--- src/rtl/noc_switch_pkg.sv ---
// noc_switch_pkg: shared state encoding, width helper and router port-count constants
package noc_switch_pkg;

    typedef enum logic [1:0] {
        IDLE = 2'd0,
        REQ  = 2'd1,
        HELD = 2'd2
    } in_state_e;

    localparam int MESH_PORTS  = 5;
    localparam int TORUS_PORTS = 5;
    localparam int CMESH_PORTS = 8;

    function automatic int clog2_min1(input int n);
        return (n < 2) ? 1 : $clog2(n);
    endfunction

endpackage

--- src/rtl/rr_arbiter.sv ---
// rr_arbiter: combinational round-robin arbiter, first requester at or above ptr wins
//   req     : request vector
//   ptr     : index with highest priority this cycle
//   gnt     : one-hot grant
//   gnt_idx : index of the granted requester
//   any_gnt : some requester was granted
module rr_arbiter
    import noc_switch_pkg::*;
#(
    parameter int N = 5,
    parameter int W = clog2_min1(N)
) (
    input  logic [N-1:0] req,
    input  logic [W-1:0] ptr,
    output logic [N-1:0] gnt,
    output logic [W-1:0] gnt_idx,
    output logic         any_gnt
);

    logic [W-1:0] j;

    // Scan offsets from far to near so the nearest requester above ptr overwrites the rest.
    always_comb begin
        j = '0;
        gnt_idx = '0;
        any_gnt = 1'b0;
        for (int k = N - 1; k >= 0; k--) begin
            j = W'((int'(ptr) + k) % N);
            if (req[j]) begin
                gnt_idx = j;
                any_gnt = 1'b1;
            end
        end
    end

    assign gnt = any_gnt ? N'(1) << gnt_idx : '0;

endmodule

--- src/rtl/switch_allocator_rr.sv ---
// switch_allocator_rr: wormhole output-port allocator, round-robin per output, held head-to-tail
//   req_valid/req_dest : head flit request and destination per input
//   tail_release       : tail forwarded, free the held output
//   req_ack / req_err  : one-cycle pulses for reservation / out-of-range destination
//   in_locked          : input holds an output
//   route_sel          : crossbar select per output
//   out_busy           : output reserved
//   grant_cnt          : saturating grant count per output
module switch_allocator_rr
    import noc_switch_pkg::*;
#(
    parameter int INPUTS     = MESH_PORTS,
    parameter int OUTPUTS    = MESH_PORTS,
    parameter int SEL_WIDTH  = clog2_min1(INPUTS),
    parameter int DEST_WIDTH = clog2_min1(OUTPUTS),
    parameter int CNT_WIDTH  = 16
) (
    input  logic                          clk,
    input  logic                          rst,
    input  logic [INPUTS-1:0]             req_valid,
    input  logic [INPUTS*DEST_WIDTH-1:0]  req_dest,
    input  logic [INPUTS-1:0]             tail_release,
    output logic [INPUTS-1:0]             req_ack,
    output logic [INPUTS-1:0]             req_err,
    output logic [INPUTS-1:0]             in_locked,
    output logic [OUTPUTS*SEL_WIDTH-1:0]  route_sel,
    output logic [OUTPUTS-1:0]            out_busy,
    output logic [OUTPUTS*CNT_WIDTH-1:0]  grant_cnt
);

    logic [INPUTS-1:0][DEST_WIDTH-1:0]  dest_in, dest_q;
    in_state_e                          state_q [INPUTS];
    in_state_e                          state_d [INPUTS];
    logic [INPUTS-1:0]                  ack_q, err_q, won, dest_ok;
    logic [OUTPUTS-1:0]                 busy_q, rel_hit, any_gnt;
    logic [OUTPUTS-1:0][INPUTS-1:0]     cand, gnt, held_map;
    logic [OUTPUTS-1:0][SEL_WIDTH-1:0]  sel_q, gnt_idx, ptr_q;
    logic [OUTPUTS-1:0][CNT_WIDTH-1:0]  cnt_q;

    assign dest_in = req_dest;

    always_comb begin
        dest_ok = '0;
        for (int i = 0; i < INPUTS; i++)
            dest_ok[i] = int'(dest_in[i]) < OUTPUTS;
    end

    // A busy output arbitrates nothing, so a release frees it only from the following cycle.
    always_comb begin
        cand = '0;
        held_map = '0;
        rel_hit = '0;
        for (int o = 0; o < OUTPUTS; o++) begin
            for (int i = 0; i < INPUTS; i++) begin
                cand[o][i] = state_q[i] == REQ && int'(dest_q[i]) == o && !busy_q[o];
                held_map[o][i] = state_q[i] == HELD && int'(dest_q[i]) == o;
                rel_hit[o] = rel_hit[o] | (held_map[o][i] & tail_release[i]);
            end
        end
    end

    for (genvar o = 0; o < OUTPUTS; o++) begin : g_arb
        rr_arbiter #(
            .N (INPUTS),
            .W (SEL_WIDTH)
        ) u_arb (
            .req     (cand[o]),
            .ptr     (ptr_q[o]),
            .gnt     (gnt[o]),
            .gnt_idx (gnt_idx[o]),
            .any_gnt (any_gnt[o])
        );
    end

    // Each requesting input targets one output, so at most one arbiter can grant it.
    always_comb begin
        won = '0;
        for (int o = 0; o < OUTPUTS; o++)
            won = won | gnt[o];
    end

    always_comb begin
        for (int i = 0; i < INPUTS; i++) begin
            state_d[i] = state_q[i];
            unique case (state_q[i])
                IDLE:    if (req_valid[i] && dest_ok[i]) state_d[i] = REQ;
                REQ:     if (won[i]) state_d[i] = HELD;
                HELD:    if (tail_release[i]) state_d[i] = IDLE;
                default: state_d[i] = IDLE;
            endcase
        end
    end

    always_comb begin
        for (int i = 0; i < INPUTS; i++)
            in_locked[i] = state_q[i] == HELD;
        req_ack = ack_q;
        req_err = err_q;
        route_sel = sel_q;
        out_busy = busy_q;
        grant_cnt = cnt_q;
    end

    always_ff @(posedge clk) begin
        if (rst) begin
            for (int i = 0; i < INPUTS; i++)
                state_q[i] <= IDLE;
            dest_q <= '0;
            ack_q <= '0;
            err_q <= '0;
            busy_q <= '0;
            sel_q <= '0;
            ptr_q <= '0;
            cnt_q <= '0;
        end else begin
            for (int i = 0; i < INPUTS; i++) begin
                state_q[i] <= state_d[i];
                dest_q[i] <= state_q[i] == IDLE ? dest_in[i] : dest_q[i];
                ack_q[i] <= state_q[i] == REQ && won[i];
                err_q[i] <= state_q[i] == IDLE && req_valid[i] && !dest_ok[i];
            end
            for (int o = 0; o < OUTPUTS; o++) begin
                busy_q[o] <= any_gnt[o] | (busy_q[o] & ~rel_hit[o]);
                sel_q[o] <= any_gnt[o] ? gnt_idx[o] : sel_q[o];
                ptr_q[o] <= !any_gnt[o] ? ptr_q[o] :
                            int'(gnt_idx[o]) == INPUTS - 1 ? '0 : gnt_idx[o] + SEL_WIDTH'(1);
                cnt_q[o] <= any_gnt[o] && !(&cnt_q[o]) ? cnt_q[o] + CNT_WIDTH'(1) : cnt_q[o];
            end
        end
    end

    always_ff @(posedge clk) begin
        if (!rst) begin
            for (int o = 0; o < OUTPUTS; o++) begin
                assert ($countones(held_map[o]) <= 1);
                assert (busy_q[o] == |held_map[o]);
            end
        end
    end

endmodule

--- config.mk ---
export PLATFORM = asap7
export DESIGN_NAME = switch_allocator_rr
export DESIGN_NICKNAME = d
export VERILOG_FILES = /design/src/rtl/noc_switch_pkg.sv /design/src/rtl/rr_arbiter.sv /design/src/rtl/switch_allocator_rr.sv
export SDC_FILE = /design/constraint.sdc
export NUM_CORES = 1
export LEC_CHECK = 0
export ABC_AREA = 0
export BUFFER_PORTS_ARGS = -buffer_cell BUFx4_ASAP7_75t_R
export CAP_MARGIN = 20
export CELL_PAD_IN_SITES_DETAIL_PLACEMENT = 2
export CELL_PAD_IN_SITES_GLOBAL_PLACEMENT = 2
export CORE_MARGIN = 2
export CORE_UTILIZATION = 40
export CORNER = WC
export CTS_CLUSTER_DIAMETER = 5
export DETAILED_ROUTE_END_ITERATION = 7
export PLACE_DENSITY = 0.9
export SLEW_MARGIN = 15
export SYNTH_ARGS = -nofsm -noshare
export SYNTH_HDL_FRONTEND = slang
export SYNTH_SLANG_ARGS = --single-unit
--- constraint.sdc ---
# times in ps, capacitances in fF
create_clock -name clk -period 1040 [get_ports clk]
set_clock_uncertainty 10 [all_clocks]
set_input_delay 156 -clock clk [delete_from_list [all_inputs] [get_ports clk]]
set_output_delay 156 -clock clk [all_outputs]
set_load 0.5 [all_outputs]
--- asap7_excerpts/config.mk ---
# Some lines of asap7/config.mk
# A value set with ?= is a default, which the design's own settings replace.
export DONT_USE_CELLS          = *x1p*_ASAP7* *xp*_ASAP7*
export DONT_USE_CELLS          += SDF* ICG*
export PLACE_DENSITY ?= 0.60
export MIN_ROUTING_LAYER       ?= M2
export MIN_CLK_ROUTING_LAYER   ?= M4
export MAX_ROUTING_LAYER       ?= M7
--- asap7_excerpts/tech.lef ---
# Some lines of asap7/lef/asap7_tech_1x_201209.lef
LAYER M1
  TYPE ROUTING ;
  DIRECTION VERTICAL ;
  PITCH 0.036 ;
  WIDTH 0.018 ;
END M1
LAYER M2
  TYPE ROUTING ;
  DIRECTION HORIZONTAL ;
  WIDTH 0.018 ;
  PITCH 0.045 0.036 ;
END M2
LAYER M3
  TYPE ROUTING ;
  DIRECTION VERTICAL ;
  PITCH 0.036 ;
  WIDTH 0.018 ;
END M3
LAYER M4
  TYPE ROUTING ;
  DIRECTION HORIZONTAL ;
  PITCH 0.048 ;
  WIDTH 0.024 ;
END M4
LAYER M5
  TYPE ROUTING ;
  DIRECTION VERTICAL ;
  PITCH 0.048 ;
  WIDTH 0.024 ;
END M5
LAYER M6
  TYPE ROUTING ;
  DIRECTION HORIZONTAL ;
  PITCH 0.064 ;
  WIDTH 0.032 ;
END M6
LAYER M7
  TYPE ROUTING ;
  DIRECTION VERTICAL ;
  PITCH 0.064 ;
  WIDTH 0.032 ;
  TYPE ROUTING ;
  DIRECTION VERTICAL ;
END M7
# Some lines of asap7/lef/asap7sc7p5t_28_R_1x_220121a.lef
SITE asap7sc7p5t
  CLASS CORE ;
  SIZE 0.054 BY 0.270 ;
END asap7sc7p5t
--- asap7_excerpts/setRC.tcl ---
# Some lines of asap7/setRC.tcl
# kohm/um and fF/um, for estimates until the routed wires are extracted.
set_layer_rc -layer M2 -resistance 4.62311E-02 -capacitance 1.84542E-01
set_layer_rc -layer M3 -resistance 3.63251E-02 -capacitance 1.53955E-01
set_layer_rc -layer M4 -resistance 2.03083E-02 -capacitance 1.89434E-01
set_layer_rc -layer M5 -resistance 1.93005E-02 -capacitance 1.71593E-01
set_layer_rc -layer M6 -resistance 1.18619E-02 -capacitance 1.76146E-01
set_layer_rc -layer M7 -resistance 1.25311E-02 -capacitance 1.47030E-01
set_wire_rc -signal -resistance 3.23151E-02 -capacitance 1.73323E-01
set_wire_rc -clock -resistance 5.13971E-02 -capacitance 1.44549E-01
--- asap7_excerpts/cells.lib ---
/* Excerpt of the cell library that the flow read, with its values unchanged. Cells: for some kinds
   of gate, the type with the most instances after synthesis of the first run. Some cells of the
   worst setup path after layout of the first run are included. Some of that path's arcs have their
   delay table, with only the index points near the path's slews and loads. Of an arc's conditions,
   only those that set its delay on the path are kept. The other tables are samples, cut to their
   first index points. All files have the units and conditions of the first. Everything else is left
   out. */
/* asap7/lib/NLDM/asap7sc7p5t_INVBUF_RVT_SS_nldm_220122.lib.gz */
library (asap7sc7p5t_INVBUF_RVT_SS_nldm_211120) {
  delay_model : table_lookup;
  capacitive_load_unit (1,ff);
  leakage_power_unit : "1pW";
  time_unit : "1ps";
  voltage_unit : "1V";
  nom_temperature : 100;
  nom_voltage : 0.63;
  operating_conditions (PVT_0P63V_100C) {
    process : 1;
    temperature : 100;
    voltage : 0.63;
  }
  lu_table_template (delay_template_7x7_x1) {
    variable_1 : input_net_transition;
    variable_2 : total_output_net_capacitance;
  }
  cell (INVx1_ASAP7_75t_R) {
    area : 0.04374;
    leakage_power () {
      value : 707.158;
    }
    pin (Y) {
      direction : output;
      function : "!A";
      timing () {
        related_pin : "A";
        timing_sense : negative_unate;
        timing_type : combinational;
        cell_fall (delay_template_7x7_x1) {
          index_1 ("80, 160");
          index_2 ("5.76, 11.52, 23.04");
          values ( \
            "61.344, 89.3587, 144.255", \
            "84.6722, 119.795, 176.055" \
          );
        }
      }
    }
    pin (A) {
      direction : input;
      capacitance : 0.578766;
    }
  }
}
/* asap7/lib/NLDM/asap7sc7p5t_SEQ_RVT_SS_nldm_220123.lib */
library (asap7sc7p5t_SEQ_RVT_SS_nldm_220123) {
  lu_table_template (delay_template_7x7) {
    variable_1 : input_net_transition;
    variable_2 : total_output_net_capacitance;
  }
  power_lut_template (passive_power_template_7x1) {
    variable_1 : input_transition_time;
  }
  cell (DFFHQNx1_ASAP7_75t_R) {
    area : 0.2916;
    leakage_power () {
      value : 3148.24;
    }
    pin (QN) {
      direction : output;
      function : "IQN";
      timing () {
        related_pin : "CLK";
        timing_sense : non_unate;
        timing_type : rising_edge;
        cell_rise (delay_template_7x7) {
          index_1 ("10, 20, 40, 80");
          index_2 ("5.76, 11.52");
          values ( \
            "111.962, 149.964", \
            "115.641, 153.635", \
            "122.435, 160.434", \
            "132.8, 170.79" \
          );
        }
      }
    }
    pin (CLK) {
      direction : input;
      capacitance : 0.446638;
      internal_power () {
        when : "(!D * !QN)";
        fall_power (passive_power_template_7x1) {
          index_1 ("5, 10");
          values ( \
            "0.451302, 0.449199" \
          );
        }
      }
    }
    pin (D) {
      direction : input;
      capacitance : 0.524726;
    }
    ff (IQN,IQNN) {
      clocked_on : "CLK";
      next_state : "!D";
    }
  }
}
/* asap7/lib/NLDM/asap7sc7p5t_SIMPLE_RVT_SS_nldm_211120.lib.gz */
library (asap7sc7p5t_SIMPLE_RVT_SS_nldm_211120) {
  lu_table_template (delay_template_7x7_x1) {
    variable_1 : input_net_transition;
    variable_2 : total_output_net_capacitance;
  }
  cell (AND2x2_ASAP7_75t_R) {
    area : 0.08748;
    pin (Y) {
      direction : output;
      function : "(A * B)";
      timing () {
        related_pin : "B";
        timing_sense : positive_unate;
        timing_type : combinational;
        cell_fall (delay_template_7x7_x1) {
          index_1 ("10, 20");
          index_2 ("1.44, 2.88, 5.76");
          values ( \
            "30.1334, 34.8366, 42.7967", \
            "33.7086, 38.4094, 46.3877" \
          );
        }
      }
    }
    pin (A) {
      direction : input;
      capacitance : 0.447496;
    }
    pin (B) {
      direction : input;
      capacitance : 0.490388;
    }
  }
  cell (AND3x1_ASAP7_75t_R) {
    area : 0.08748;
    leakage_power () {
      value : 1507.8;
    }
    pin (Y) {
      direction : output;
      function : "(A * B * C)";
    }
    pin (A) {
      direction : input;
      capacitance : 0.548668;
    }
    pin (B) {
      direction : input;
      capacitance : 0.511133;
    }
    pin (C) {
      direction : input;
      capacitance : 0.510343;
    }
  }
  cell (NAND2x1_ASAP7_75t_R) {
    area : 0.08748;
    leakage_power () {
      value : 1019.9;
    }
    pin (Y) {
      direction : output;
      function : "(!A) + (!B)";
    }
    pin (A) {
      direction : input;
      capacitance : 0.924899;
    }
    pin (B) {
      direction : input;
      capacitance : 0.924444;
    }
  }
  cell (OR3x1_ASAP7_75t_R) {
    area : 0.08748;
    leakage_power () {
      value : 1201.74;
    }
    pin (Y) {
      direction : output;
      function : "(A) + (B) + (C)";
      timing () {
        related_pin : "C";
        timing_sense : positive_unate;
        timing_type : combinational;
        cell_fall (delay_template_7x7_x1) {
          index_1 ("40, 80, 160, 320");
          index_2 ("5.76, 11.52");
          values ( \
            "79.9924, 108.598", \
            "86.4769, 115.17", \
            "95.8531, 124.937", \
            "109.67, 139.301" \
          );
        }
      }
    }
    pin (A) {
      direction : input;
      capacitance : 0.549179;
    }
    pin (B) {
      direction : input;
      capacitance : 0.510903;
    }
    pin (C) {
      direction : input;
      capacitance : 0.511424;
    }
  }
  cell (XNOR2x2_ASAP7_75t_R) {
    area : 0.16038;
    pin (Y) {
      direction : output;
      function : "(A * B) + (!A * !B)";
      timing () {
        related_pin : "B";
        timing_sense : negative_unate;
        timing_type : combinational;
        when : "!A";
        cell_fall (delay_template_7x7_x1) {
          index_1 ("20, 40");
          index_2 ("1.44, 2.88");
          values ( \
            "55.9515, 61.5495", \
            "61.3654, 66.9726" \
          );
        }
      }
    }
    pin (A) {
      direction : input;
      capacitance : 0.902191;
    }
    pin (B) {
      direction : input;
      capacitance : 0.858791;
    }
  }
}
Yosys cells after proc, flatten, opt, wreduce, memory -nomap -nowiden:

Memory sizes are Yosys's and may differ from the RTL's.
Cells that the tools add are included.

* bits in registers: 140
* bits in writable memories: 10
* bits of input ports: 27
* memories: 1

Memories
* state_q: words 5, bits a word 2, read ports 5, clocked after memory_dff 0, write ports 5, line switch_allocator_rr.sv:32 `in_state_e state_q [INPUTS];`

* $add $sub $neg: 30
* div/mod/pow operators: 25
* $lt $le $gt $ge: 30
* eq/ne operators: 35
* shift operators: 5
* multiplexer cells: 138
* bitwise logic cells: 69
* reduce and logical (&&, ||, !) cells: 130

Operator list (number)
* $mod 32x4->32 const B: 20
* $mod 4x4->32 const B: 5
* $logic_and 1x1->1: 100
* $lt 3x4->1 const B: 25
* $mux 3: 30
* $add 16x1->16 const B: 5
* $reduce_and 16->1: 5
* $bmux 1 s3: 25
* $eq 3x3->1 const B: 20
* $mux 1: 53
* $add 3x2->4 const B: 10
* $mux 2: 20
* $and 1x1->1: 30
* $or 1x1->1: 30
* $pmux 2 s3: 5
* $mux 5: 5
* $shl 1x3->5 const A: 5
* $add 3x1->4 const B: 5
* $add 3x3->4 const B: 5
* $or 5x5->5: 4
* $add 3x1->3 const B: 5
* $eq 3x2->1 const B: 5
* $logic_not 1->1: 15
* $logic_not 3->1: 5
* 5 further kinds: 25

Logic depth before layout (Yosys ltp):

Gate-level depths: netlist of the first run.
An unclocked memory read counts as a cell.

* depth in word-level cells: 20
* mapped depth: 15
* gate-level depth less buffers: 11

Hierarchy:

A second synthesis of the first run with hierarchy kept.

* cells, all modules: 1535
* area total of the unflattened synthesis: 175.193 µm²

By module, submodules not included
* switch_allocator_rr: times used 1, cells each 917, area an instance 111.406 µm²
* rr_arbiter (g_arb[0].u_arb ...): times used 4, cells each 127, area an instance 12.903 µm²
* rr_arbiter (g_arb[4].u_arb): times used 1, cells each 110, area an instance 12.174 µm²

Worst setup path before layout of the first run:

Ideal clock, no wire load.

* path type: reg2reg
* start point: reg busy_q[1], in the netlist out_busy[1]
* end point: reg cnt_q (netlist bit grant_cnt[29])
* library setup time: 29.2 ps
* data arrival time: 680.0 ps
* data required time: 1000.8 ps
* slack: 320.8 ps
* cell stages (with the launch flop): 13
* path buffers: 1
* path through: DFFHQNx1 -> INVx3 -> OR5x1 -> OR4x1 -> OA21x2 -> NOR2x2 -> OR5x2 -> OAI21x1 -> OR4x1 -> BUFx6f -> OR5x1 -> NAND2x1 -> AND3x2

* word-level cells in the longest chain between the ends: 10

RTL lines
* start, declared: line switch_allocator_rr.sv:35 `logic [OUTPUTS-1:0] busy_q, rel_hit, any_gnt;`
* start signal, assigned by index: line switch_allocator_rr.sv:123 `busy_q[o] <= any_gnt[o] | (busy_q[o] & ~rel_hit[o]);`
* $logic_not 1->1 (*): line switch_allocator_rr.sv:55 `cand[o][i] = state_q[i] == REQ && int'(dest_q[i]) == o && !busy_q[o];`
* $logic_and 1x1->1: line switch_allocator_rr.sv:55
* $bmux 1 s3: line rr_arbiter.sv:29 `if (req[j]) begin`
* $mux 1 (not written as such): line rr_arbiter.sv:29
* $mux 1 (4 in series): line rr_arbiter.sv:29
* $mux 1 (*): line rr_arbiter.sv:29
* $logic_and 1x1->1 (*): line switch_allocator_rr.sv:127 `cnt_q[o] <= any_gnt[o] && !(&cnt_q[o]) ? cnt_q[o] + CNT_WIDTH'(1) : cnt_q[o];`
* end signal, assigned by index: line switch_allocator_rr.sv:127
* end, declared: line switch_allocator_rr.sv:38 `logic [OUTPUTS-1:0][CNT_WIDTH-1:0] cnt_q;`

Every way passes the cells marked *; elsewhere a longest branch is shown, timed or not. The select of a mux whose other input is x is not followed.
A chain may end at the register's enable or synchronous reset.

Worst setup path in the final report of the first run:

* start point: reg ptr_q[4] (netlist bit)
* end point: reg cnt_q (netlist bit grant_cnt[25])

* word-level cells in the longest chain between the ends: 10

RTL lines
* start, declared: line switch_allocator_rr.sv:37 `logic [OUTPUTS-1:0][SEL_WIDTH-1:0] sel_q, gnt_idx, ptr_q;`
* start signal, assigned by index: line switch_allocator_rr.sv:125 `ptr_q[o] <= !any_gnt[o] ? ptr_q[o] :`
* $add 3x3->4: line rr_arbiter.sv:28 `j = W'((int'(ptr) + k) % N);`
* $mod 32x4->32: line rr_arbiter.sv:28
* $bmux 1 s3: line rr_arbiter.sv:29
* $mux 1 (not written as such): line rr_arbiter.sv:29
* $mux 1 (4 in series): line rr_arbiter.sv:29
* $mux 1 (*): line rr_arbiter.sv:29
* $logic_and 1x1->1 (*): line switch_allocator_rr.sv:127

Marks and branches as above.

Use of the excerpt's cells after synthesis of the first run:

Cells by type
* INVx1: number 154, area 6.736 µm²
* DFFHQNx1: number 150, area 43.740 µm²
* NAND2x1: number 129, area 11.285 µm²
* AND3x1: number 117, area 10.235 µm²
* AND2x2: number 96, area 8.398 µm²
* OR3x1: number 87, area 7.611 µm²
* XNOR2x2: number 28, area 4.491 µm²
* other types (50): number 723, area 81.313 µm²
* total: number 1484, area 173.808 µm²

Slew, load and delay along the final worst setup path of the first run:

With extracted wires. A load is pins plus wire; the timer also models wire resistance, so a delay can differ from the table's value at that load.

* path type: reg2reg
* launch clock arrival: 130.3 ps

Arc by arc
* DFFHQNx1: pins CLK->QN, edge in and out rise->rise, wire delay to the input 0.0 ps, input slew 23.6 ps, fanout 11, load capacitance 7.43 fF, cell delay 127.4 ps, output arrival 257.7 ps
* INVx1: pins A->Y, edge in and out rise->fall, wire delay to the input 1.0 ps, input slew 124.1 ps, fanout 14, load capacitance 10.01 fF, cell delay 97.0 ps, output arrival 355.7 ps
* OR3x1: pins C->Y, edge in and out fall->fall, wire delay to the input 1.4 ps, input slew 128.5 ps, fanout 10, load capacitance 9.08 fF, cell delay 108.5 ps, output arrival 465.6 ps
* AND3x1: pins B->Y, edge in and out fall->fall, wire delay to the input 0.4 ps, input slew 106.6 ps, fanout 1, load capacitance 0.57 fF, cell delay 43.8 ps, output arrival 509.8 ps
* OR4x1: pins D->Y, edge in and out fall->fall, wire delay to the input 0.0 ps, input slew 14.0 ps, fanout 2, load capacitance 1.33 fF, cell delay 64.0 ps, output arrival 573.8 ps
* AO21x1: pins A2->Y, edge in and out fall->fall, wire delay to the input 0.1 ps, input slew 28.8 ps, fanout 1, load capacitance 0.66 fF, cell delay 34.8 ps, output arrival 608.7 ps
* OR5x2: pins D->Y, edge in and out fall->fall, wire delay to the input 0.1 ps, input slew 15.4 ps, fanout 3, load capacitance 3.05 fF, cell delay 96.5 ps, output arrival 705.3 ps
* OAI21x1: pins B->Y, edge in and out fall->rise, wire delay to the input 0.3 ps, input slew 42.0 ps, fanout 7, load capacitance 8.13 fF, cell delay 45.8 ps, output arrival 751.4 ps
* OR4x1: pins A->Y, edge in and out rise->rise, wire delay to the input 1.3 ps, input slew 129.6 ps, fanout 10, load capacitance 7.47 fF, cell delay 87.2 ps, output arrival 839.9 ps
* OR3x1: pins C->Y, edge in and out rise->rise, wire delay to the input 1.4 ps, input slew 116.7 ps, fanout 2, load capacitance 1.80 fF, cell delay 53.2 ps, output arrival 894.5 ps
* XNOR2x2: pins B->Y, edge in and out rise->fall, wire delay to the input 0.2 ps, input slew 32.9 ps, fanout 1, load capacitance 0.65 fF, cell delay 56.3 ps, output arrival 951.0 ps
* AND2x2: pins B->Y, edge in and out fall->fall, wire delay to the input 0.1 ps, input slew 14.7 ps, fanout 1, load capacitance 0.58 fF, cell delay 29.0 ps, output arrival 980.1 ps

* data arrival time: 980.2 ps
* data required time: 1151.1 ps
* slack: 170.9 ps

==> run metrics, run 1 <==
measured slew at the worst slew-check pin 236 ps; Synth Flop Type DFFHQNx1; Mapped Area 174 um^2; Critical Path AT ~980 ps; area grow syn2layout 9.81%; reg2reg end grant_cnt[25]; Die Span Y about 25 um; vias in the first global route 13400; final core utilization 44.7%; post-cts gate resize count 0; max-slew violations 0; final setup margin between 150 and 200 ps; Max Buffers Root-to-Sink 2; critical path data required time around 1200 ps; Int Power 0.507 mW; sw frac 42.0%; port buffer count 141; Hold Crit Class input pin to flip-flop; Layout Nets 1579; DRT Pass-1 Iters 4; register share of total power 26.0%; number of CTS-inserted buffers 17; Leakage between 2000 and 3000 nW; number of DRC markers in iteration 0 around 360; synthesis-stage register bit count 150; Layout Cells excl Fill 1717; DPL Wire Length just under 4 mm; final WL 4.95 mm; Syn. warnings 2; clk sinks 150; Overflow after GRT 0; most frequent cells after synthesis 154 x INVx1, 150 x DFFHQNx1, 129 x NAND2x1, 117 x AND3x1, 96 x AND2x2; Tot GR Track Use 9.42%; minimum clock period 869 ps; Logic pwr share 56.5%; Critical Path Start Type flip-flop; Worst Hold Slack 64.0 ps; Clock Power Share between 15 and 20%; Max Fclk 1150 MHz; max cap viols 0; Mean Syn Cell Area 0.117 um^2; ANT cells 0; vias per std cell 8.28; cells after synthesis 1484; switching power 0.369 mW; RSZ-0062 raised after global routing no; core area 427 um^2; post-route cell area 191 um^2; Final Hold Viols 0; die width ~25 um; Initial Util 40.7%; dpl cell area 184 um^2; part of the cycle the worst path needs 83.6%; area of the die 617 um^2; CP Class flip-flop to flip-flop; residual antenna-violating net count after detailed routing 0; Top Ports 142; Pwr Density 4600 nW/um^2; CTS root buf BUFx4; detailed-route via count 14200; Total Neg Setup Slack 0 ps; fillers 2708; clock input transition at the sequential cells of the worst setup and hold paths 24 ps; hold depth 3; worst r2r src ptr_q[4]; Post-CTS Setup Inserts 0; Worst Hold End state_q[0][7]; Synth area leader DFFHQNx1; Area contributors post-synth DFFHQNx1 25%, NAND2x1 6.5%, AND3x1 5.9%, AND2x2 4.8%, OR3x1 4.4%; cell depth of the worst flop-to-flop path 11; Tot Pwr a little under 0.9 mW; Final setup viols 0; Inst Count DP between 1500 and 2000; ys async rst share 0%; Seq/Total Area, Yosys 25.2%; GP Congestion 0.587; status finished, final reports clean; per-cell routed wire length 2.88 um; # rows 76; share of the synthesized area in the top cell type between 20% and 30%; CTS Hold Bufs 0; syn nets 1511; R2R Setup Slk around 170 ps; worst skew pair latency 131 ps; htree depth 4; worst slack at placement 182 ps; crit path capture type flip-flop; largest net degree at the start of global routing 61; IR drop worst, VDD between 1 and 1.5 mV; number of remaining DRC errors 0; Yosys cell types 57; hold path start tail_release[3]; first-pass GRT wire length 7.50 mm; CTS tree done; share of layout cells above drive strength 1 34.2%; max_slew headroom 26.2%; most frequent cell after synthesis INVx1; CP max FO 14
## power groups by stage
stage | clock network (mW) | registers [mW] | logic, mW
after floorplan | 0 | 0.203 | 0.453
after global placement | 0 | 0.231 | 0.489
after detailed placement | 0 | 0.232 | 0.494
after CTS | 0.155 | 0.228 | 0.496
after global routing | 0.160 | 0.231 | 0.520
final | 0.154 | 0.229 | 0.496
## kinds of logic (layout without fill, tap and decap cells)
logic type / after synthesis / in the layout / synth area share [%]
AOI/OAI and AO/OA: 323 / 323 / 23.2
adders and majority gates: 4 / 4 / 0.302
buffers and inverters: 276 / 357 / 9.80
and+or+nand+nor: 697 / 697 / 38.3
xor gates and xnor gates: 34 / 34 / 3.15
DFF: 150 / 150 / 25.2
## cell usage in the layout (no fill, tap or decap), types with 18 or more instances in the layout
cell and n:
AND2x2 96, AND3x1 117, AND4x1 38, AND5x1 23
AO21x1 47, AO32x1 24, AOI21x1 30, BUFx10 18
BUFx4 142, DFFHQNx1 150, INVx1 153, NAND2x1 129
NOR2x1 61, OA211x2 50, OA21x2 51, OAI21x1 31
OR2x2 43, OR3x1 87, OR4x1 35, OR5x1 20
XNOR2x2 28
## sequential cells by signal, indices dropped and copies added, names as in the netlist
register / count
out_busy: 5
ptr_q: 15
dest_q: 15
req_ack: 5
route_sel: 15
req_err: 5
state_q: 10
grant_cnt: 80
## worst max-delay path, cell delays in order (launching register included)
cell      delay, ps
DFFHQNx1        127
INVx1            97
OR3x1           108
AND3x1           44
OR4x1            64
AO21x1           35
OR5x2            97
OAI21x1          46
OR4x1            87
OR3x1            53
XNOR2x2          56
AND2x2           29
## how the worst max path moves through the flow
| stage | startpoint | end | slack [ps] |
|---|---|---|---|
| final | ptr_q[4] | grant_cnt[25] | 171 |
| after global routing | ptr_q[4] | grant_cnt[25] | 141 |
| after CTS | ptr_q[4] | grant_cnt[25] | 171 |
| after detailed placement | ptr_q[4] | grant_cnt[25] | 182 |
| after global placement | ptr_q[4] | grant_cnt[29] | 204 |
| after floorplan | out_busy[1] | grant_cnt[29] | 321 |
## routing by layer
| metal | routed length (um) | track usage, % |
|---|---|---|
| M3 | 2440 | 19.6 |
| M4 | 525 | 3.57 |
| M5 | 98 | 1.47 |
| M6 | 0 | 0 |
| M7 | 0 | 0 |
| M2 | 1890 | 21.0 |
## cell type report
class	instances	area, um^2	share of cell area (%)
multi-input combinational	1058	113	59.2
sequential	150	43.7	22.9
timing repair buffer	156	15.5	8.12
inverter	169	7.67	4.02
clock buffer	28	6.11	3.20
tap	152	4.43	2.32
clock inverter	4	0.379	0.199
Note: power is estimated with default switching activity, not from simulation.
==> run 2: changes to the inputs <==
--- a/config.mk
+++ b/config.mk
@@ -11,11 +11,11 @@
 export CELL_PAD_IN_SITES_DETAIL_PLACEMENT = 2
 export CELL_PAD_IN_SITES_GLOBAL_PLACEMENT = 2
 export CORE_MARGIN = 2
-export CORE_UTILIZATION = 40
+export CORE_UTILIZATION = 35
 export CORNER = WC
 export CTS_CLUSTER_DIAMETER = 5
 export DETAILED_ROUTE_END_ITERATION = 7
-export PLACE_DENSITY = 0.9
+export PLACE_DENSITY = 0.84
 export SLEW_MARGIN = 15
 export SYNTH_ARGS = -nofsm -noshare
 export SYNTH_HDL_FRONTEND = slang
==> constraint.sdc (replaced) <==
# times in ps, capacitances in fF
create_clock -name clk -period 700 [get_ports clk]
set_clock_uncertainty 10 [all_clocks]
set_input_delay 105 -clock clk [delete_from_list [all_inputs] [get_ports clk]]
set_output_delay 105 -clock clk [all_outputs]
set_load 0.5 [all_outputs]
==> run metrics, run 2 (synthesis gave the netlist of run 1 again) <==
RSZ-0062 raised after global routing yes; Logic pwr share 64.2% (+7.7 points); max cap viols 0 (unchanged); largest net degree at the start of global routing 46 (-25%); Leakage 3200 nW (+20%); area grow syn2layout 25.5%; clk sinks 150 (unchanged); Worst Hold End state_q[0][0]; final core utilization 44.9% (+0.21 points); Pwr Density 7300 nW/um^2 (+59%); commonest non-fill, non-tap cell in the layout BUFx2; sw frac 41.1% (-0.90 points); Int Power 0.935 mW (+84%); minimum clock period 738 ps (-131 ps); final setup margin -37.8 ps (-209 ps); clock input transition at the sequential cells of the worst setup and hold paths 20 ps (-4 ps); number of CTS-inserted buffers 17 (unchanged); cell depth of the worst flop-to-flop path 13 (+2); number of remaining DRC errors 0 (unchanged); DRT Pass-1 Iters 4 (unchanged); area of the die 691 um^2 (+12%); vias in the first global route 15200 (+13%); detailed-route via count 16100 (+13%); Worst Hold Slack 22.1 ps (-41.9 ps); Die Span Y 26.3 um (+5.8%); IR drop worst, VDD 2.44 mV (+75%); Overflow after GRT 0 (unchanged); hold depth 3 (unchanged); worst slack at placement -36.0 ps (-218 ps); per-cell routed wire length 3.05 um (+5.8%); R2R Setup Slk -38 ps (-209 ps); number of DRC markers in iteration 0 369 (+1.4%); CP max FO 5 (-9); most frequent cells in the layout 229 x BUFx2, 147 x DFFHQNx1, 144 x INVx1; die width 26.3 um (+5.8%); post-route cell area 218 um^2 (+14%); DPL Wire Length 4.43 mm (+13%); ANT cells 0 (unchanged); register share of total power 19.7% (-6.3 points); Final setup viols 37 (+37); max reg flops 80 (unchanged); vias per std cell 7.98 (-3.5%); Layout Nets 1864 (+18%); first-pass GRT wire length 8.73 mm (+16%); CTS root buf BUFx8; Critical Path Start Type flip-flop; Max Fclk 1360 MHz (+18%); status finished, violations left; Top Ports 142 (unchanged); dpl cell area 201 um^2 (+9.2%); hold path start req_dest[2]; share of layout cells above drive strength 1 46.4% (+12 points); Hold Crit Class input pin to flip-flop; Max Buffers Root-to-Sink 2 (unchanged); CP Class flip-flop to flip-flop; Tot GR Track Use 9.90% (+0.48 points); Total Neg Setup Slack -494 ps (-494 ps); port buffer count 141 (unchanged); Initial Util 35.8% (-4.9 points); critical path data required time 777 ps (-374 ps); Clock Power Share 16.2% (-1.3 points); crit path capture type flip-flop; Crit. Startpoint out_busy[1]; # rows 81 (+6.6%); reg2reg end state_q[0][7]; max-slew violations 0 (unchanged); Critical Path AT 815 ps (-165 ps); final WL 6.13 mm (+24%); measured slew at the worst slew-check pin 180 ps (-56.2 ps); CTS Hold Bufs 0 (unchanged); Final Hold Viols 0 (unchanged); core area 485 um^2 (+14%); CTS tree done; part of the cycle the worst path needs 105% (+22 points); htree depth 4 (unchanged); switching power 0.655 mW (+77%); failing checks setup timing; worst r2r src out_busy[1]; worst skew pair latency 126 ps (-5 ps); residual antenna-violating net count after detailed routing 0 (unchanged); GP Congestion 0.608 (+3.6%); max_slew headroom 43.8% (+18 points)
[run 2: layout make-up]
cell class	instances	area (um^2)
Inverter	169	7.80
Multi-Input combinational cell	1058	115
Tap cell	162	4.72
Clock buffer	25	6.69
Sequential cell	150	43.8
Timing Repair Buffer	441	39.1
Fill cell	3127	267
Clock inverter	7	0.860
[run 2: worst max path at each step]
stage               endpoint
6_report       state_q[0][7]
5_1_grt        state_q[0][7]
4_1_cts        state_q[0][3]
3_5_place_dp   state_q[0][2]
3_3_place_gp   state_q[0][2]
2_1_floorplan  grant_cnt[29]
[run 2: repair_timing]
| item | CTS | global route |
|---|---|---|
| cloned | 0 | 0 |
| gates resized for setup | 22 | 48 |
| endpoints found under the setup margin | 35 | 50 |
| setup buffers | 42 | 40 |
| pin swaps | 48 | 67 |
[run 2: per-stage QoR]
step | cells | total power [mW]
after floorplan | 1484 | 0.978
after global placement | 1899 | 1.20
after detailed placement | 1899 | 1.22
after CTS | 1972 | 1.52
after global routing | 2012 | 1.64
final | 2012 | 1.59
[run 2: metal layers]
metal | vias up | GRT usage (%) | wire, um
M4 | 161 | 3.84 | 646
M6 | 2 | 0 | 6
M7 | - | 0 | 4
M3 | 997 | 20.3 | 3050
M5 | 2 | 2.70 | 202
M2 | 8925 | 21.3 | 2220
M1 | 5977 | - | -
[run 2: power groups by stage]
stage / clock, mW / combinational, mW / sequential (mW)
after CTS: 0.260 / 0.945 / 0.312
after detailed placement: 0 / 0.901 / 0.319
after global routing: 0.268 / 1.06 / 0.316
after floorplan: 0 / 0.676 / 0.302
after global placement: 0 / 0.887 / 0.318
final: 0.258 / 1.02 / 0.313
[run 2: worst max-delay path, cell delays in order, from the launching register on]
cell and delay, ps:
DFFHQNx1 106, BUFx3 50, AND5x2 77, NAND2x1 23, AO33x2 69, BUFx2 38
OA22x2 47, OA211x2 61, AOI211x1 42, NAND2x1 44, OA21x2 48, AND4x1 32
BUFx3 32, AOI21x1 18
==> run 3: changes to the inputs <==
--- a/config.mk
+++ b/config.mk
@@ -10,7 +10,6 @@
 export CAP_MARGIN = 20
 export CELL_PAD_IN_SITES_DETAIL_PLACEMENT = 2
 export CELL_PAD_IN_SITES_GLOBAL_PLACEMENT = 2
-export CORE_MARGIN = 2
 export CORE_UTILIZATION = 35
 export CORNER = WC
 export CTS_CLUSTER_DIAMETER = 5
==> run metrics, run 3 (synthesis gave the netlist of run 1 again) <==
Hold Crit Class input pin to flip-flop; CTS Hold Bufs 0 (unchanged); fillers 3173 (+1.5%); core area 493 um^2 (+1.5%); crit path capture type flip-flop; Critical Path Start Type flip-flop; area of the multi-input gates 115 um^2 (-0.44%); worst skew pair latency 119 ps (-7 ps); GP Congestion 0.605 (-0.59%); Leakage 3170 nW (-0.75%); Die Span Y 24.3 um (-7.6%); share of layout cells above drive strength 1 45.7% (-0.78 points); area of the die 590 um^2 (-15%); clk sinks 150 (unchanged); max reg flops 80 (unchanged); CTS root buf BUFx8; Max Fclk 1350 MHz (-0.46%); minimum clock period 741 ps (+3.41 ps); largest net degree at the start of global routing 48 (+4.3%); first-pass GRT wire length 8.42 mm (-3.6%); detailed-route via count 15800 (-2.0%); number of remaining DRC errors 0 (unchanged); Top Ports 142 (unchanged); Reg area 43.8 um^2 (unchanged); max_slew headroom 49.3% (+5.5 points); max-slew violations 0 (unchanged); final setup margin -41.2 ps (-3.41 ps); Critical Path AT 824 ps (+9 ps); RSZ-0062 raised after global routing yes; ANT cells 0 (unchanged); htree depth 4 (unchanged); number of CTS-inserted buffers 17 (unchanged); most frequent cells in the layout 221 x BUFx2, 151 x INVx1, 147 x DFFHQNx1; CP max FO 5 (unchanged); Total Neg Setup Slack -520 ps (-25.6 ps); CP Class flip-flop to flip-flop; DPL Wire Length 4.31 mm (-2.7%); Max Buffers Root-to-Sink 2 (unchanged); status finished, violations left; failing checks setup timing; Final Hold Viols 0 (unchanged); number of DRC markers in iteration 0 330 (-11%); Overflow after GRT 0 (unchanged); Worst Hold Slack 22.2 ps (+0.0613 ps); Tot GR Track Use 11.4% (+1.5 points); DRT Pass-1 Iters 4 (unchanged); vias per std cell 7.85 (-1.7%); per-cell routed wire length 2.88 um (-5.5%); measured slew at the worst slew-check pin 162 ps (-17.5 ps); port buffer count 141 (unchanged); commonest non-fill, non-tap cell in the layout BUFx2; Layout Nets 1856 (-0.43%); residual antenna-violating net count after detailed routing 0 (unchanged); Pwr Density 7130 nW/um^2 (-2.3%); critical path data required time 783 ps (+6 ps); clock input transition at the sequential cells of the worst setup and hold paths 19 ps (about the same); IR drop worst, VDD 1.88 mV (-23%); # rows 82 (+1.2%); vias in the first global route 15100 (-0.45%); Initial Util 35.3% (-0.52 points); max cap viols 0 (unchanged); part of the cycle the worst path needs 106% (+0.49 points); CTS tree done; die width 24.3 um (-7.6%); final WL 5.78 mm (-5.8%); Final setup viols 39 (+5.4%); area grow syn2layout 24.4%
run 3: cell types whose count changed in the layout (fill, tap and decap cells not counted), moves of 3 or more:
cell and change:
AND4x2 +3, BUFx10 -3, AND4x1 -3, BUFx3 +6, INVx2 -7, BUFx6f -4, BUFx2 -8, INVx1 +7
run 3: what timing repair did:
action	CTS	global route
gates resized for setup	16	36
endpoints found under the setup margin	26	59
pin swaps	29	66
setup buffers	28	32
endpoints found under the hold margin	0	0
run 3: power breakdown:
part | switching (mW) | internal (mW) | leakage, nW
clock | 0.0943 | 0.152 | 146
combinational | 0.502 | 0.479 | 2630
sequential | 0.0396 | 0.272 | 397
total | 0.636 | 0.903 | 3170
run 3: worst max-delay path, stage by stage, from the launching register on:
cell      delay, ps
DFFHQNx1        105
BUFx3            46
NAND2x2          18
OR4x1            79
OA33x2           72
AO221x1          50
OA211x2          59
AO32x1           56
AO21x1           47
NAND3x1          37
AND2x2           46
AND3x1           46
AO32x1           40
run 3: final timing paths:
check	startpoint	to	slack [ps]	cells after the start
max	dest_q[6]	state_q[0][0]	-41	12
min	rst	grant_cnt[31]	22	2
max reg2reg	dest_q[6]	state_q[0][0]	-41	12
min reg2reg	grant_cnt[31]	grant_cnt[31]	75	1
run 3: final cells by class:
type | instances | area share, %
clock buffer | 23 | 2.87
clock inverter | 9 | 0.371
inverter | 169 | 3.56
multi-input combinational | 1058 | 53.0
sequential | 150 | 20.3
tap | 164 | 2.21
timing repair buffer | 433 | 17.7
run 3: metal layers:
| layer | wire, um | up-vias | GRT usage [%] | share of wire, % |
|---|---|---|---|---|
| M2 | 2120 | 8764 | 25.2 | 37 |
| M1 | - | 5961 | - | - |
| M4 | 506 | 142 | 2.70 | 8.8 |
| M5 | 142 | 0 | 2.54 | 2.5 |
| M3 | 3010 | 883 | 24.5 | 52 |
| M6 | 0 | 0 | 0 | 0 |
| M7 | 0 | - | 0 | 0 |
run 3: per-stage QoR:
step	util, %	area, um^2	setup WS, ps	total power, mW	cells
after floorplan	-	174	-12.7	0.978	1484
after global placement	41.1	203	-8.35	1.20	1916
after detailed placement	41.1	203	-23.1	1.22	1916
after CTS	43.2	213	-11.6	1.50	1976
after global routing	43.9	216	-50.1	1.59	2006
final	43.9	216	-41.2	1.54	2006
